## src/rtl/video_spi_checker_pkg.sv

```systemverilog
// Shared definitions for the per-channel video SPI read-back checker:
// FSM encodings, SPI idle levels and default sizing.
package video_spi_checker_pkg;

    typedef enum logic [2:0] {
        ST_IDLE  = 3'd0,
        ST_SETUP = 3'd1,
        ST_SHIFT = 3'd2,
        ST_HOLD  = 3'd3,
        ST_CHECK = 3'd4
    } spi_state_t;

    localparam logic SCK_IDLE = 1'b1;
    localparam logic CS_IDLE  = 1'b1;

    localparam int DEF_WIDTH      = 12;
    localparam int DEF_TOL        = 64;
    localparam int DEF_CLK_DIV    = 2;
    localparam int DEF_PAUSE      = 2;
    localparam int DEF_FAIL_LIMIT = 4;

    function automatic logic [15:0] sat_inc16(input logic [15:0] v);
        return (v == 16'hFFFF) ? v : v + 16'd1;
    endfunction

endpackage

```

## src/rtl/video_spi_rx.sv

```systemverilog
// Video SPI read engine: chip-select setup, WIDTH clocked bits sampled on the
// rising sckv edge (MSB first), a post-frame pause, then a one-cycle done strobe.
module video_spi_rx
    import video_spi_checker_pkg::*;
#(
    parameter int WIDTH   = DEF_WIDTH,
    parameter int CLK_DIV = DEF_CLK_DIV,
    parameter int PAUSE   = DEF_PAUSE
) (
    input  logic             sys_clk,
    input  logic             rst,
    input  logic             start,
    input  logic             sdatav,
    output logic             sckv,
    output logic             slv,
    output logic             busy,
    output logic             done,
    output logic [WIDTH-1:0] rx_data
);

    localparam int BW = $clog2(WIDTH + 1);

    spi_state_t       state_r;
    logic [15:0]      div_cnt_r;
    logic [BW-1:0]    bit_cnt_r;
    logic [WIDTH-1:0] shift_r;
    logic [WIDTH-1:0] rx_data_r;
    logic             sckv_r;
    logic             slv_r;
    logic             busy_r;
    logic             done_r;

    // Frame sequencer, clock divider and shift register.
    always_ff @(posedge sys_clk or posedge rst) begin
        if (rst) begin
            state_r   <= ST_IDLE;
            div_cnt_r <= 16'd0;
            bit_cnt_r <= {BW{1'b0}};
            shift_r   <= {WIDTH{1'b0}};
            rx_data_r <= {WIDTH{1'b0}};
            sckv_r    <= SCK_IDLE;
            slv_r     <= CS_IDLE;
            busy_r    <= 1'b0;
            done_r    <= 1'b0;
        end else begin
            case (state_r)
                ST_IDLE: begin
                    done_r <= 1'b0;
                    if (start) begin
                        state_r   <= ST_SETUP;
                        slv_r     <= ~CS_IDLE;
                        busy_r    <= 1'b1;
                        div_cnt_r <= 16'd0;
                        bit_cnt_r <= {BW{1'b0}};
                        shift_r   <= {WIDTH{1'b0}};
                    end
                end
                ST_SETUP: begin
                    if (div_cnt_r == 16'(CLK_DIV - 1)) begin
                        state_r   <= ST_SHIFT;
                        sckv_r    <= ~SCK_IDLE;
                        div_cnt_r <= 16'd0;
                    end else begin
                        div_cnt_r <= div_cnt_r + 16'd1;
                    end
                end
                ST_SHIFT: begin
                    if (div_cnt_r == 16'(CLK_DIV - 1)) begin
                        div_cnt_r <= 16'd0;
                        // Sample on the same edge that raises sckv.
                        if (sckv_r != SCK_IDLE) begin
                            sckv_r  <= SCK_IDLE;
                            shift_r <= {shift_r[WIDTH-2:0], sdatav};
                        end else if (bit_cnt_r == BW'(WIDTH - 1)) begin
                            state_r <= ST_HOLD;
                            slv_r   <= CS_IDLE;
                        end else begin
                            bit_cnt_r <= bit_cnt_r + BW'(1);
                            sckv_r    <= ~SCK_IDLE;
                        end
                    end else begin
                        div_cnt_r <= div_cnt_r + 16'd1;
                    end
                end
                ST_HOLD: begin
                    if (div_cnt_r == 16'(PAUSE - 1)) begin
                        state_r   <= ST_CHECK;
                        done_r    <= 1'b1;
                        rx_data_r <= shift_r;
                        div_cnt_r <= 16'd0;
                    end else begin
                        div_cnt_r <= div_cnt_r + 16'd1;
                    end
                end
                ST_CHECK: begin
                    state_r <= ST_IDLE;
                    done_r  <= 1'b0;
                    busy_r  <= 1'b0;
                end
                default: begin
                    state_r <= ST_IDLE;
                    sckv_r  <= SCK_IDLE;
                    slv_r   <= CS_IDLE;
                    busy_r  <= 1'b0;
                    done_r  <= 1'b0;
                end
            endcase
        end
    end

    assign sckv    = sckv_r;
    assign slv     = slv_r;
    assign busy    = busy_r;
    assign done    = done_r;
    assign rx_data = rx_data_r;

endmodule

```

## config.mk

```make
export PLATFORM = ihp-sg13g2
export DESIGN_NAME = video_spi_rx
export DESIGN_NICKNAME = d
export VERILOG_FILES = /design/src/rtl/video_spi_checker_pkg.sv /design/src/rtl/video_spi_rx.sv
export SDC_FILE = /design/constraint.sdc
export NUM_CORES = 1
export LEC_CHECK = 0
export BUFFER_PORTS_ARGS = -buffer_cell sg13g2_buf_2
export CAP_MARGIN = 20
export CORE_MARGIN = 22
export CORE_UTILIZATION = 44
export CTS_BUF_LIST = sg13g2_buf_8
export CTS_CLUSTER_DIAMETER = 120
export DETAILED_ROUTE_END_ITERATION = 10
export HOLD_SLACK_MARGIN = 0.15
export MAX_ROUTING_LAYER = Metal4
export RECOVER_POWER = 50
export SLEW_MARGIN = 20
export SYNTH_ARGS = -nofsm -noshare
export SYNTH_HDL_FRONTEND = slang
export SYNTH_SLANG_ARGS = --single-unit
export TNS_END_PERCENT = 10
```

## constraint.sdc

```tcl
create_clock -name sys_clk -period 1.98 [get_ports sys_clk]
set_input_delay 0.396 -clock sys_clk [delete_from_list [all_inputs] [get_ports sys_clk]]
set_output_delay 0.396 -clock sys_clk [all_outputs]
set_load 0.01 [all_outputs]
```

==> run metrics <==
status finished, final reports clean; Total Power 1.96 mW; DRT Metal2 WL 3410 um; vias in the first global route 1,756; clock period minus worst slack 1.46 ns; initial antenna violation count 0; Distinct cells, synth 32; Seq cells post-synth 51; fin crit share 73.6%; Initial Util 45.4%; RePlAce Congestion 0.610; cells along the critical path nor4_1, and2_1, nand3_1, nor3_2, buf_1, mux2_1; Avg Inst Size Synth 18.6 um^2; post-synth top area share 55.6%; Area growth syn-to-layout 8.28%; cell family contributing the most delay on the critical path simple AND/OR/NAND/NOR gates; grt ovf 0; Lkg Pwr 337 nW; DRT Pass-1 Iters 4; Post-CTS Setup Inserts 0; routed wl Metal3 2960 um; first-pass GRT wire length 10,300 um; slew at the pin closest to its max-slew limit 0.357 ns; Metal4 WL 112 um; core box area 9910 um^2; via/cell ratio 6.16; critical path arrival 1.51 ns; largest cells by area after synthesis dfrbpq_1, mux2_1, nand3_1; Ys Warns 1; internal power 1.69 mW; number of fill cells 586; worst hold path type reg2reg; RSZ-0062 raised after global routing no; final slew viol count 0; Resize count post-CTS 0; CTS tree done; Mapped Cells 242; routed via count 1,743; hold_buf cts 0; Chip Height 145 um; # H-tree levels 3; # rows 26; largest net degree at the start of global routing 9; routed len/inst 22.9 um; critical path class reg2reg; CTS clock-pin slew for the worst setup and hold paths 0.03 ns; DRC viols 0; sw power 0.266 mW; Top-Level Pins 20; Routed WL 6480 um; TNS Setup 0 ns; Synth Cell Area 4490 um^2; DP Wirelength 4930 um; sequential fraction of design power 68.7%; die width 145 um; Antenna Violating Nets Remaining 0; Startpoint Class flip-flop; most frequent cells in the layout dfrbpq_1, buf_1, nand3_1, o21ai_1, nor2_1; total die area 21,000 um^2; top_reg_cell synth dfrbpq_1; Worst-Skew Late Latency 0.17 ns; Peak VDD IR 4.88 mV; Clk network pwr share 30.1%; GR Util All Layers 5.99%; Gate power share 1.2%; max-fanout violation count 0; Power Dens Cells 402 nW/um^2; count of buffer and inverter cells on the critical path 1; syn nets 246; Sw Ratio 13.6%; Critical Path Sink Type flip-flop; PortBufs 19; tap cells 0; crit path max fanout 7; Worst path max stage delay 0.24 ns; Yosys top cell by area dfrbpq_1; final hold violation count 0; CTS buffer count 9; Final Skew 0.00324 ns; final-report setup violation count 0; Worst path slowest cell nor3_2; clk root buf buf_8; clock sinks 51; maxcap violations 0; register area share after synthesis 55.6%; fraction of layout cells with a size suffix above 1 5.65%; DRT iter0 DRCs 87; CP required 2.03 ns; register area 2500 um^2; max_slew headroom 85.7%; ANT cells 0; commonest non-fill, non-tap cell in the layout dfrbpq_1; nets 284; maximum root-to-sink buffer count 2; footprint of the multi-input gates 1780 um^2; FMAX 686 MHz
path summary, 6_finish.rpt:
path                                          start                        end  slack (ns)  depth (start not counted)
min                         shift_r[11]$_DFFE_PP0P_    shift_r[11]$_DFFE_PP0P_        0.30                          2
max in group asynchronous                       rst  div_cnt_r[11]$_DFFE_PP0P_        1.03                          4
min reg2reg                 shift_r[11]$_DFFE_PP0P_    shift_r[11]$_DFFE_PP0P_        0.30                          2
max                        div_cnt_r[7]$_DFFE_PP0P_     rx_data[2]$_DFFE_PP0P_        0.52                          6
min in group asynchronous                       rst     shift_r[5]$_DFFE_PP0P_        0.65                          3
max reg2reg                div_cnt_r[7]$_DFFE_PP0P_     rx_data[2]$_DFFE_PP0P_        0.52                          6
sequential cells by signal, indices dropped and copies added, names as in the netlist:
register	cells
busy	1
state_r	3
done	1
slv	1
shift_r	12
rx_data	12
sckv	1
bit_cnt_r	4
div_cnt_r	16
layer usage:
layer   track usage, %  part of all wire [%]  vias up
Metal5               -                     0        -
Metal3            7.29                    46       21
Metal4               0                   1.7        0
Metal1               -                     -      969
Metal2            10.2                    53      753
synth_stat cells, drive strengths merged, types with 2 or more instances:
| cell type | count |
|---|---|
| a21oi | 6 |
| a22oi | 2 |
| and2 | 2 |
| and4 | 3 |
| buf | 14 |
| dfrbpq | 51 |
| inv | 8 |
| mux2 | 12 |
| nand2 | 18 |
| nand2b | 4 |
| nand3 | 23 |
| nand3b | 3 |
| nand4 | 7 |
| nor2 | 20 |
| nor2b | 5 |
| nor3 | 7 |
| nor4 | 7 |
| o21ai | 23 |
| or3 | 4 |
| or4 | 4 |
| xnor2 | 2 |
| xor2 | 13 |
metrics by stage:
stage               worst slack [ns]  cells  hold slack, ns  cell area, um^2  utilization [%]
floorplan                      0.484    242           0.266             4490                -
detailed placement             0.507    269           0.292             4650             47.0
global route                   0.409    283           0.310             4870             49.1
global placement               0.512    269           0.290             4650             47.0
finish                         0.522    283           0.295             4870             49.1
CTS                            0.498    283           0.300             4890             49.4
power groups by stage:
| stage | registers, mW | clock network [mW] | logic (mW) |
|---|---|---|---|
| 2_1_floorplan | 1.36 | 0 | 0.0134 |
| 3_3_place_gp | 1.36 | 0 | 0.0234 |
| 5_1_grt | 1.34 | 0.650 | 0.0260 |
| 4_1_cts | 1.35 | 0.612 | 0.0239 |
| 6_report | 1.35 | 0.589 | 0.0232 |
| 3_5_place_dp | 1.36 | 0 | 0.0238 |
cells by family (layout without fill, tap and decap cells):
logic type	Yosys count	in the layout	synth area share [%]
AOI/OAI and AO/OA	33	33	6.94
buffers and inverters	22	63	4.80
xor gates and xnor gates	15	15	4.84
DFF	51	51	55.6
and+or+nand+nor	109	109	23.0
muxes	12	12	4.84
worst reg2reg max path, stage delays in order, from the launching register on:
cell	delay [ns]
dfrbpq_1	0.22
nor4_1	0.18
and2_1	0.14
nand3_1	0.12
nor3_2	0.24
buf_1	0.24
mux2_1	0.21
cell type report:
cell class	instances	area share [%]
flip-flops and latches	51	51.3
inverters	8	0.895
multi-input cells	169	36.6
clock buffers	9	4.36
clock inverters	5	0.559
repair buffers	41	6.26
Power figures use the tool's default switching activity.
